--- config.mk ---
export PLATFORM = ihp-sg13g2
export DESIGN_NAME = tdm_demux_1_8_v
export DESIGN_NICKNAME = d
export VERILOG_FILES = /design/src/rtl/tdm_demux_1_8_v.sv
export SDC_FILE = /design/constraint.sdc
export NUM_CORES = 1
export LEC_CHECK = 0
export BUFFER_PORTS_ARGS = -buffer_cell sg13g2_buf_2
export CORE_UTILIZATION = 35
export DETAILED_ROUTE_END_ITERATION = 8
export PLACE_DENSITY = 0.65
export SLEW_MARGIN = 20
export SYNTH_ARGS = -nofsm -noshare
export SYNTH_HDL_FRONTEND = slang
export SYNTH_SLANG_ARGS = --single-unit
--- constraint.sdc ---
create_clock -name i_clk -period 2.68 [get_ports i_clk]
set_input_delay 0.268 -clock i_clk [delete_from_list [all_inputs] [get_ports i_clk]]
set_output_delay 0.268 -clock i_clk [all_outputs]
set_load 0.02 [all_outputs]
--- src/rtl/tdm_demux_1_8_v.sv ---
// tdm_demux_1_8_v: receive end of an 8-slot TDM serial link.
// Samples i_bit once per enabled cycle while stepping a slot counter 0..7 and
// routes each bit to its lane. It reassembles the 8-bit code word, with slot k
// landing in o_code[k], and flags a completed word with a one-cycle o_valid.
//
// Ports:
//   i_clk       rising-edge clock
//   i_rst_n     asynchronous active-low reset
//   i_en        sample enable (0 stalls the frame)
//   i_start     frame sync, marks the slot-0 cycle
//   i_bit       serial data line
//   o_sel_code  slot index sampled this cycle (combinational, 0 in IDLE)
//   o_lane      one-hot demux of i_bit onto the current slot (combinational)
//   o_code      registered reassembled word
//   o_valid     one-cycle pulse, o_code updated
//   o_busy      frame in progress
//   o_err       one-cycle pulse, frame aborted by a premature i_start
module tdm_demux_1_8_v #(
  parameter int unsigned HOLD_LAST = 1
) (
  input  logic       i_clk,
  input  logic       i_rst_n,
  input  logic       i_en,
  input  logic       i_start,
  input  logic       i_bit,
  output logic [2:0] o_sel_code,
  output logic [7:0] o_lane,
  output logic [7:0] o_code,
  output logic       o_valid,
  output logic       o_busy,
  output logic       o_err
);

  localparam int unsigned CODE_W = 8;
  localparam int unsigned SLOT_W = 3;

  localparam logic [0:0] ST_IDLE   = 1'b0;
  localparam logic [0:0] ST_ACTIVE = 1'b1;

  logic [0:0]        state_q,  state_d;
  logic [SLOT_W-1:0] slot_q,   slot_d;
  logic [CODE_W-1:0] shadow_q, shadow_d;
  logic [CODE_W-1:0] code_q,   code_d;
  logic              valid_q,  valid_d;
  logic              err_q,    err_d;
  logic              sample_c;

  // A sample is taken on an enabled frame start or any enabled ACTIVE cycle;
  // gated by reset so the combinational outputs read 0 while in reset.
  assign sample_c = i_rst_n & i_en & ((state_q == ST_IDLE) ? i_start : 1'b1);

  // Combinational demux onto the lane of the current slot.
  always_comb begin
    o_lane = '0;
    if (sample_c) begin
      o_lane[slot_q] = i_bit;
    end
  end

  // Next-state and frame assembly.
  always_comb begin
    state_d  = state_q;
    slot_d   = slot_q;
    shadow_d = shadow_q;
    valid_d  = 1'b0;
    err_d    = 1'b0;
    // Without HOLD_LAST the word is shown only for the o_valid cycle.
    code_d   = (HOLD_LAST == 0 && valid_q) ? '0 : code_q;

    case (state_q)
      ST_IDLE: begin
        if (i_en && i_start) begin
          shadow_d = CODE_W'(i_bit);
          slot_d   = SLOT_W'(1);
          state_d  = ST_ACTIVE;
        end
      end
      ST_ACTIVE: begin
        if (i_en) begin
          if (i_start) begin
            // Premature sync: drop the partial frame, this cycle is slot 0.
            err_d    = 1'b1;
            shadow_d = CODE_W'(i_bit);
            slot_d   = SLOT_W'(1);
          end else if (slot_q == SLOT_W'(7)) begin
            code_d   = {i_bit, shadow_q[6:0]};
            valid_d  = 1'b1;
            slot_d   = '0;
            state_d  = ST_IDLE;
          end else begin
            shadow_d[slot_q] = i_bit;
            slot_d           = slot_q + SLOT_W'(1);
          end
        end
      end
      default: begin
        state_d = ST_IDLE;
        slot_d  = '0;
      end
    endcase
  end

  // State and output registers.
  always_ff @(posedge i_clk or negedge i_rst_n) begin
    if (!i_rst_n) begin
      state_q  <= ST_IDLE;
      slot_q   <= '0;
      shadow_q <= '0;
      code_q   <= '0;
      valid_q  <= 1'b0;
      err_q    <= 1'b0;
    end else begin
      state_q  <= state_d;
      slot_q   <= slot_d;
      shadow_q <= shadow_d;
      code_q   <= code_d;
      valid_q  <= valid_d;
      err_q    <= err_d;
    end
  end

  assign o_sel_code = slot_q;
  assign o_code     = code_q;
  assign o_valid    = valid_q;
  assign o_busy     = (state_q == ST_ACTIVE);
  assign o_err      = err_q;

endmodule

==> impl_metrics.csv, run 1 <==
group,metric,value,unit
global_route,track_usage,4.390,%
logic_synthesis,synth_top_area_share,54.31,%
floorplanning,core-area,0.005240,mm^2
route,drt_iter0_markers,54,
worst_setup_path,critPathMaxFanout,8,
sta,maxSlewViolCount,0,
sta,hold_viol_final,0,
clock_tree,cts.path.max_buffers,2,
route,ant_nets,0,
sta,fin_tns_setup,0,ns
floorplanning,taps,0,
route,wl_per_cell,25.23,um
clock_tree,clk_pin_slew,0.04,ns
sta,holdWs,0.2787,ns
status,status,"finished clean",
clock_tree,cts_hold_buf,0,
run,cap_violations,0,
power,swShare,22.61,%
cells_and_area,syn_to_final_growth,13.22,%
clock_tree,htreeDepth,2,
cells_and_area,num_antenna_cells,0,
sta,finalCritPeriodShare,54.93,%
route,drc,0,
clock_tree,clock_sinks,21,
clock_tree,cts_tree,"done",
worst_setup_path,cp.arrival,1.20,ns
logic_synthesis,syn_area_per_cell,18.39,um^2
power,p_per_area,362.5,mW/mm^2
clock_tree,ctsResizeCount,0,
global_route,grt_pass1_vias,858,
floorplanning,ios,27,
cells_and_area,nets,142,
worst_setup_path,timing_worst_setup_path_type,"register to output port",
route,vias_per_cell,5.964,
sta,relSlewSlack,86.60,%
global_route,grt_max_degree,9,
sta,drv_fanout,0,
power,p_seq_share,63.2,%
sta,rsz0062_at_grt,"false",
cells_and_area,final_common_cell,"buf_2",
global_route,grt_antenna_before_repair,0,
clock_tree,cts-buffers-inserted,5,
floorplanning,dieArea,0.01179,mm^2
worst_setup_path,end_kind,"output port",
logic_synthesis,ys_seq_elements,21,
floorplanning,rows,19,
cells_and_area,drive_gt1_share,23.19,%
logic_synthesis,synth_nets,108,
global_route,grt_pass1_wl,5745,um
logic_synthesis,seq_area_frac_synth,54.31,%
placed_design,hpwl,2760,um
floorplanning,die_y,108.6,um
sta,worst_slew_pin_slew,0.3360,ns
worst_hold_path,hp-class,"primary input to async pin",
worst_setup_path,cp-start-kind,"register",
clock_tree,cts-root-buf,"buf_4",
power,p_sw,175.8,uW
sta,period_needed,1.472,ns
power,p_clk_share,18.0,%
logic_synthesis,syn_area,0.001894,mm^2
floorplanning,die_w,108.6,um
power,p_int,601.4,uW
floorplanning,initial_core_util,36.15,%
logic_synthesis,synth-warning-count,1,
logic_synthesis,synth_top_cell_by_area,"dfrbpq_1",
route,dr.pass1.iters,3,
logic_synthesis,synth.distinct_cells,22,
logic_synthesis,ys.flop_type,"dfrbpq_1",
route,dr_total_vias,823,
logic_synthesis,ys_top_cells_by_area,"dfrbpq_1, o21ai_1, mux2_1",
cells_and_area,final_cell_mix,"buf_2, dfrbpq_1, o21ai_1",
placed_design,port_buffers,26,
power,p_comb_share,18.8,%
sta,fin_worst_skew,0.002949,ns
worst_setup_path,crit_required,2.41,ns
route,finalWirelength,3482,um
sta,finalSetupViolCount,0,
power,total_leakage_power,199.0,nW
logic_synthesis,postSynthCellCount,103,
global_route,globalRoute.totalOverflow,0,
power,peakVddDrop,1046,uV
placed_design,gp_congestion,0.4842,
clock_tree,worstSkewPairLatency,0.19,ns
sta,max_freq,679.3,MHz
clock_tree,cts_setup_buffers,0,
-- worst max-delay path: stages, from the launching register on --
cell	delay, ns
dfrbpq_1	0.22
o21ai_1	0.13
inv_1	0.05
nand3_1	0.30
nor4_1	0.17
buf_2	0.15
-- through the flow --
stage / instance area, um^2 / utilization [%] / setup slack, ns / cells / total power, mW
after floorplan: 1894 / - / 1.452 / 103 / 0.6152
after CTS: 2145 / 40.93 / 1.193 / 138 / 0.7825
after global routing: 2145 / 40.93 / 1.012 / 138 / 0.8134
after global placement: 2056 / 39.23 / 1.246 / 130 / 0.6400
after detailed placement: 2056 / 39.23 / 1.226 / 130 / 0.6430
final: 2145 / 40.93 / 1.208 / 138 / 0.7774
-- routing by layer --
metal / GRT usage (%) / wire, um
Metal2: 11.46 / 1902
Metal3: 6.742 / 1559
Metal4: 0 / 20
Metal5: 0 / 0
-- cell usage after synthesis, types with 2 or more instances --
| library cell | n |
|---|---|
| mux2_1 | 9 |
| buf_8 | 4 |
| a21oi_1 | 8 |
| o21ai_1 | 19 |
| inv_1 | 7 |
| nand3_1 | 2 |
| nand2_1 | 7 |
| nor2_1 | 9 |
| and3_1 | 2 |
| buf_4 | 2 |
| dfrbpq_1 | 21 |
| nor2b_1 | 3 |
-- logic make-up after synthesis --
logic type / Yosys count / share of synthesized area (%)
simple gates: 29 / 13.51
mux: 9 / 8.621
buf+inv: 15 / 9.387
flops: 21 / 54.31
compound gates: 29 / 14.17
-- area by class of cell --
class / count / area [um^2]
Sequential cell: 21 / 1029
Fill cell: 344 / 3095
Timing Repair Buffer: 35 / 301.2
Multi-Input combinational cell: 67 / 687.7
Clock inverter: 3 / 16.33
Clock buffer: 5 / 72.58
Inverter: 7 / 38.10
-- power by group through the flow --
stage,clock [mW],sequential (mW),combinational [mW]
CTS,0.144,0.492,0.146
floorplan,0,0.510,0.106
finish,0.140,0.492,0.146
global route,0.154,0.496,0.163
detailed placement,0,0.498,0.145
global placement,0,0.497,0.143
-- path summary, 6_finish.rpt --
kind	start	to	depth (start not counted)	slack (ns)
max reg2reg	o_sel_code[0]$_DFFE_PN0P_	o_code[3]$_DFFE_PN0P_	5	1.39
min	i_rst_n	shadow_q[5]$_DFFE_PN0P_	1	0.28
min reg2reg	shadow_q[2]$_DFFE_PN0P_	shadow_q[2]$_DFFE_PN0P_	2	0.30
max in group asynchronous	i_rst_n	o_code[5]$_DFFE_PN0P_	3	1.95
min in group i_clk	i_en	o_err$_DFF_PN0_	2	0.28
max	o_busy$_DFF_PN0_	o_lane[0]	5	1.21
-- flip-flops by register name, summed over array words and instances, names as in the netlist --
register and flops:
o_valid 1, shadow_q 7, o_err 1, o_busy 1, o_sel_code 3, o_code 8
Note: power is estimated with default switching activity, not from simulation.
==> run 2: changes to the inputs <==
--- a/config.mk
+++ b/config.mk
@@ -8,7 +8,7 @@
 export BUFFER_PORTS_ARGS = -buffer_cell sg13g2_buf_2
 export CORE_UTILIZATION = 35
 export DETAILED_ROUTE_END_ITERATION = 8
-export PLACE_DENSITY = 0.65
+export PLACE_DENSITY = 0.68
 export SLEW_MARGIN = 20
 export SYNTH_ARGS = -nofsm -noshare
 export SYNTH_HDL_FRONTEND = slang
==> constraint.sdc (replaced) <==
create_clock -name i_clk -period 1.2 [get_ports i_clk]
set_input_delay 0.12 -clock i_clk [delete_from_list [all_inputs] [get_ports i_clk]]
set_output_delay 0.12 -clock i_clk [all_outputs]
set_load 0.02 [all_outputs]
==> run 2 against run 1 <==
Net effect:
- first-iteration DRC count increased by 19%
- cell area rose by 3.2%
- wire length grew 1.8%
- sequential cell count unchanged
- utilization increased by 1.3 points
==> impl_metrics.csv, run 2 (synthesized netlist as in run 1, its figures left out) <==
group,metric,value,unit
status,status,"finished clean",
worst_setup_path,cpMaxStageDelayCell,"dfrbpq_2",
worst_hold_path,hold_depth,2,
global_route,grt_antenna_before_repair,0,
route,dr_total_vias,843,
route,drt_iter0_markers,64,
sta,drv_fanout,0,
sta,fin_tns_setup,0,ns
run,cap_violations,0,
global_route,grt_pass1_vias,858,
placed_design,hpwl,2759,um
cells_and_area,multiInputGateArea,698.5,um^2
worst_setup_path,cp.buffers_inverters,3,
cells_and_area,final_common_cell,"buf_2",
cells_and_area,drive_gt1_share,26.90,%
placed_design,dpl-instance-area,0.002085,mm^2
floorplanning,dieArea,0.01179,mm^2
worst_setup_path,cp-start-kind,"register",
power,power.total,1.758,mW
cells_and_area,fill_cells,336,
cells_and_area,nets,149,
clock_tree,cts.path.max_buffers,2,
sta,maxSlewViolCount,0,
power,p_per_area,794.1,mW/mm^2
placed_design,gp_congestion,0.5045,
clock_tree,cts-buffers-inserted,5,
floorplanning,die_w,108.6,um
sta,fin_ws,0.09107,ns
floorplanning,initial_core_util,36.15,%
clock_tree,clock_sinks,21,
route,drc,0,
power,peakVddDrop,1938,uV
power,p_int,1.355,mW
worst_setup_path,worstRegToRegCells,5,
sta,finalCritPeriodShare,92.41,%
cells_and_area,largest_reg_flops,8,
worst_hold_path,hp-class,"primary input to register",
route,wl_per_cell,24.46,um
sta,period_needed,1.109,ns
sta,rsz0062_at_grt,"false",
cells_and_area,ff_latch_area,0.001031,mm^2
power,p_comb_share,18.6,%
sta,finalSetupViolCount,0,
global_route,grt_use_metal3,7.041,%
worst_setup_path,worst-path-stages,6,
placed_design,port_buffers,26,
cells_and_area,final_cell_mix,"buf_2, dfrbpq_1, o21ai_1",
sta,relSlewSlack,91.22,%
route,finalWirelength,3546,um
worst_setup_path,end_kind,"output port",
cells_and_area,num_antenna_cells,0,
worst_setup_path,cp_top_family,"buffers and inverters",
floorplanning,die_y,108.6,um
cells_and_area,syn_to_final_growth,16.86,%
worst_setup_path,cp.arrival,0.99,ns
global_route,track_usage,4.399,%
sta,hold_viol_final,0,
route,dr.pass1.iters,4,
power,p_seq_share,63.4,%
global_route,grt_max_degree,9,
worst_setup_path,crit_required,1.08,ns
clock_tree,cts_tree,"done",
power,p_clk_share,18.1,%
worst_setup_path,timing_worst_setup_path_type,"register to output port",
worst_setup_path,critPathMaxFanout,5,
clock_tree,clk_pin_slew,0.04,ns
floorplanning,core-area,0.005240,mm^2
sta,worst_slew_pin_slew,0.2201,ns
route,ant_nets,0,
global_route,global_route.peak_usage_layer,"Metal2",
power,total_leakage_power,197.5,nW
placed_design,place_ws,0.1140,ns
power,p_sw,402.6,uW
global_route,grt_use_metal2,11.10,%
worst_setup_path,slowest_delay,0.21,ns
floorplanning,ios,27,
global_route,grt_pass1_wl,5644,um
power,swShare,22.90,%
cells_and_area,fin_area,0.002214,mm^2
clock_tree,cts-root-buf,"buf_4",
clock_tree,worstSkewPairLatency,0.19,ns
floorplanning,rows,19,
floorplanning,taps,0,
clock_tree,htreeDepth,2,
sta,fin_worst_skew,0.003710,ns
global_route,globalRoute.totalOverflow,0,
global_route,use_metal4,0,%
route,vias_per_cell,5.814,
worst_setup_path,crit_chain,"o21ai_1, inv_1, nand3_1, buf_1, nor4_1, buf_2",
sta,max_freq,901.8,MHz
==> run 2: stage by stage <==
stage | hold WS [ns] | utilization, % | cells
finish | 0.1045 | 42.24 | 145
global route | 0.09907 | 42.24 | 145
CTS | 0.1030 | 41.52 | 142
detailed placement | 0.2857 | 39.79 | 134
global placement | 0.2840 | 39.79 | 134
floorplan | 0.2155 | - | 103
==> run 2: timing repair <==
| item | CTS | global route |
|---|---|---|
| pin swaps | 1 | 1 |
| gates cloned | 0 | 0 |
| hold buffers | 0 | 0 |
| gates resized for setup | 1 | 6 |
| setup endpoints to repair | 2 | 11 |
| setup buffers | 0 | 3 |
==> run 2: cell type report <==
class                           instances  share of cell area (%)
Sequential cell                        21                   46.56
Inverter                                7                   1.721
Clock buffer                            5                   3.279
Multi-Input combinational cell         67                   31.56
Timing Repair Buffer                   42                   16.15
Clock inverter                          3                  0.7377
==> run 2: metal layers <==
| layer | wire, um | vias up |
|---|---|---|
| Metal2 | 1842 | 387 |
| Metal4 | 71 | 0 |
| Metal1 | - | 446 |
| Metal3 | 1632 | 10 |
| Metal5 | 0 | - |
==> run 2: worst paths after layout <==
check	start	end	slack, ns
min in group asynchronous	i_rst_n	o_code[2]$_DFFE_PN0P_	0.34
worst max-delay path	o_busy$_DFF_PN0_	o_lane[0]	0.09
worst max register to register	o_busy$_DFF_PN0_	o_code[3]$_DFFE_PN0P_	0.18
worst min-delay path	i_start	o_err$_DFF_PN0_	0.10
max in group asynchronous	i_rst_n	shadow_q[4]$_DFFE_PN0P_	0.57
worst min register to register	shadow_q[5]$_DFFE_PN0P_	shadow_q[5]$_DFFE_PN0P_	0.30
==> run 2: power groups by stage <==
stage	Clock (mW)	Sequential [mW]	Combinational, mW
after floorplan	0	1.14	0.236
after global placement	0	1.12	0.310
after detailed placement	0	1.12	0.313
after CTS	0.328	1.11	0.315
after global routing	0.360	1.12	0.362
final	0.318	1.11	0.326
==> run 3: changes to the inputs <==
--- a/config.mk
+++ b/config.mk
@@ -5,10 +5,11 @@
 export SDC_FILE = /design/constraint.sdc
 export NUM_CORES = 1
 export LEC_CHECK = 0
+export ABC_AREA = 1
 export BUFFER_PORTS_ARGS = -buffer_cell sg13g2_buf_2
 export CORE_UTILIZATION = 35
 export DETAILED_ROUTE_END_ITERATION = 8
-export PLACE_DENSITY = 0.68
+export PLACE_DENSITY = 0.67
 export SLEW_MARGIN = 20
 export SYNTH_ARGS = -nofsm -noshare
 export SYNTH_HDL_FRONTEND = slang
==> run 3 against run 2 <==
Net effect:
- sequential power about the same
- clock skew decreased by 0.0026 ns
- utilization increased by 0.72 points
- maximum frequency about the same
- sequential cell count unchanged
- critical endpoint unchanged
- largest cell class unchanged
- highest routed layer unchanged
==> impl_metrics.csv, run 3 <==
group,metric,value,unit
logic_synthesis,postSynthCellCount,133,
logic_synthesis,ys_seq_elements,21,
logic_synthesis,synth_top_area_share,54.10,%
placed_design,hpwl,2724,um
sta,finalCritPeriodShare,92.49,%
logic_synthesis,synth_top_cell_by_area,"dfrbpq_1",
run,cap_violations,0,
placed_design,gp_congestion,0.5297,
cells_and_area,largest_reg_flops,8,
global_route,track_usage,4.095,%
sta,maxSlewViolCount,0,
clock_tree,htreeDepth,2,
global_route,grt_pass1_vias,944,
worst_setup_path,timing_worst_setup_path_type,"register to output port",
sta,fin_worst_skew,0.001137,ns
logic_synthesis,synth_commonest_cells,"nand2_1, dfrbpq_1, inv_1, nand3_1, o21ai_1",
global_route,grt_antenna_before_repair,0,
cells_and_area,final_common_cell,"nand2_1",
logic_synthesis,synth.area.mux_share,0,%
logic_synthesis,ys_top_cells_by_area,"dfrbpq_1, nand2_1, nand3_1",
sta,drv_fanout,0,
worst_hold_path,hp-class,"primary input to register",
sta,fin_ws,0.09014,ns
power,p_clk_share,18.4,%
logic_synthesis,synth_comb_area_leader,"simple AND/OR/NAND/NOR gates",
logic_synthesis,seq_area_frac_synth,54.10,%
placed_design,port_buffers,26,
route,vias_per_cell,5.503,
route,wl_metal3,1639,um
clock_tree,clk_pin_slew,0.04,ns
route,wl_metal2,1634,um
logic_synthesis,synth_xor_xnor_area_share,0,%
route,wl_per_cell,19.64,um
power,p_sw,366.9,uW
status,status,"finished clean",
floorplanning,die_w,108.7,um
logic_synthesis,synth-compound-area-share,6.679,%
worst_setup_path,crit_required,1.08,ns
floorplanning,taps,0,
cells_and_area,fill_cells,344,
logic_synthesis,ys.flop_type,"dfrbpq_1",
power,p_int,1.322,mW
sta,max_freq,901.0,MHz
clock_tree,clock_sinks,21,
floorplanning,initial_core_util,36.05,%
power,p_comb_share,16.5,%
placed_design,place_ws,0.1175,ns
route,drt_iter0_markers,61,
floorplanning,core-area,0.005274,mm^2
route,dr_total_vias,952,
cells_and_area,ff_latch_area,0.001029,mm^2
route,drc,0,
cells_and_area,syn_to_final_growth,19.18,%
clock_tree,cts-root-buf,"buf_4",
clock_tree,cts_tree,"done",
route,wl_metal4,123,um
logic_synthesis,syn_area_per_cell,14.30,um^2
clock_tree,cts-buffers-inserted,5,
floorplanning,die_y,108.7,um
worst_setup_path,cp.arrival,0.99,ns
route,ant_nets,0,
placed_design,dp.cells,164,
clock_tree,cts.path.max_buffers,2,
worst_setup_path,cp-start-kind,"register",
logic_synthesis,synth-warning-count,1,
cells_and_area,utilization,42.97,%
logic_synthesis,syn_area,0.001901,mm^2
power,p_per_area,745.3,mW/mm^2
global_route,globalRoute.totalOverflow,0,
power,peakVddDrop,2758,uV
logic_synthesis,synth_most_common_cell,"nand2_1",
sta,worst_slew_pin_slew,0.2240,ns
power,swShare,21.72,%
route,finalWirelength,3398,um
sta,hold_viol_final,0,
logic_synthesis,synth_simple_gate_area_share,31.01,%
sta,fin_tns_setup,0,ns
floorplanning,rows,19,
sta,period_needed,1.110,ns
floorplanning,dieArea,0.01182,mm^2
clock_tree,worstSkewPairLatency,0.18,ns
cells_and_area,drive_gt1_share,23.70,%
cells_and_area,num_antenna_cells,0,
worst_setup_path,critPathMaxFanout,8,
cells_and_area,multiInputGateArea,720.3,um^2
power,p_seq_share,65.1,%
logic_synthesis,synth.distinct_cells,16,
cells_and_area,nets,177,
global_route,grt_pass1_wl,5356,um
sta,relSlewSlack,91.07,%
route,dr.pass1.iters,4,
floorplanning,ios,27,
sta,finalSetupViolCount,0,
logic_synthesis,synth_nets,138,
worst_setup_path,end_kind,"output port",
cells_and_area,final_cell_mix,"nand2_1, buf_2, inv_1",
global_route,grt_max_degree,9,
cells_and_area,fin_cells,173,
clock_tree,cts_hold_buf,0,
power,total_leakage_power,194.7,nW
==> run 3: changes by cell type after synthesis, moves of 3 or more <==
cell / delta
nor2b_1: -3
nand2_1: +35
buf_8: -3
a21oi_1: -7
inv_1: +13
o21ai_1: -6
mux2_1: -9
nand3_1: +12
==> run 3: layout make-up <==
type	instances	area share [%]
Multi-Input combinational cell	88	31.79
Timing Repair Buffer	35	13.69
Sequential cell	21	45.40
Inverter	21	5.204
Clock buffer	5	3.203
Clock inverter	3	0.7206
==> run 3: timing repair <==
action,in CTS,in global routing
resized for setup,0,2
setup endpoints to repair,8,8
pin swaps,1,0
setup buffers,1,0
==> run 3: path summary, 6_finish.rpt <==
kind / startpoint / to / slack, ns / depth (start not counted)
worst max-delay path: o_busy$_DFF_PN0_ / o_lane[0] / 0.09 / 6
worst max register to register: o_sel_code[0]$_DFFE_PN0P_ / shadow_q[5]$_DFFE_PN0P_ / 0.15 / 7
max in group asynchronous: i_rst_n / o_code[1]$_DFFE_PN0P_ / 0.58 / 3
worst min register to register: shadow_q[6]$_DFFE_PN0P_ / shadow_q[6]$_DFFE_PN0P_ / 0.29 / 2
worst min-delay path: i_bit / shadow_q[0]$_DFFE_PN0P_ / 0.13 / 3
min in group asynchronous: i_rst_n / o_sel_code[2]$_DFFE_PN0P_ / 0.17 / 1
==> run 3: stage by stage <==
stage          power (mW)  hold WS (ns)  area, um^2
2_1_floorplan       1.274        0.2170        1901
3_3_place_gp        1.380        0.2759        2157
3_5_place_dp        1.388        0.2782        2157
4_1_cts             1.702        0.1207        2261
5_1_grt             1.772        0.1306        2266
6_report            1.689        0.1305        2266
==> run 3: cell families after synthesis <==
kind of cell,count (synthesis)
flip-flops,21
AND/OR/NAND/NOR,74
buffers and inverters,24
AO/OA/AOI/OAI,14
==> run 3: critical path, cell delays in order, from the launching register on <==
cell and delay (ns):
dfrbpq_1 0.21, nand2_1 0.11, nand2_2 0.09, nand3_1 0.10
buf_4 0.11, nor2_1 0.07, buf_2 0.12
==> run 3: power by group through the flow <==
| stage | Clock [mW] | Sequential [mW] | Combinational [mW] |
|---|---|---|---|
| global placement | 0 | 1.11 | 0.273 |
| CTS | 0.321 | 1.10 | 0.280 |
| finish | 0.310 | 1.10 | 0.279 |
| global route | 0.353 | 1.11 | 0.311 |
| floorplan | 0 | 1.15 | 0.129 |
| detailed placement | 0 | 1.11 | 0.277 |
==> run 3: per-layer routing <==
metal	part of all wire, %	GRT usage [%]	vias up
Metal1	-	-	508
Metal2	48	9.539	410
Metal3	48	7.011	34
Metal4	3.6	0.1617	0
Metal5	0	0	-
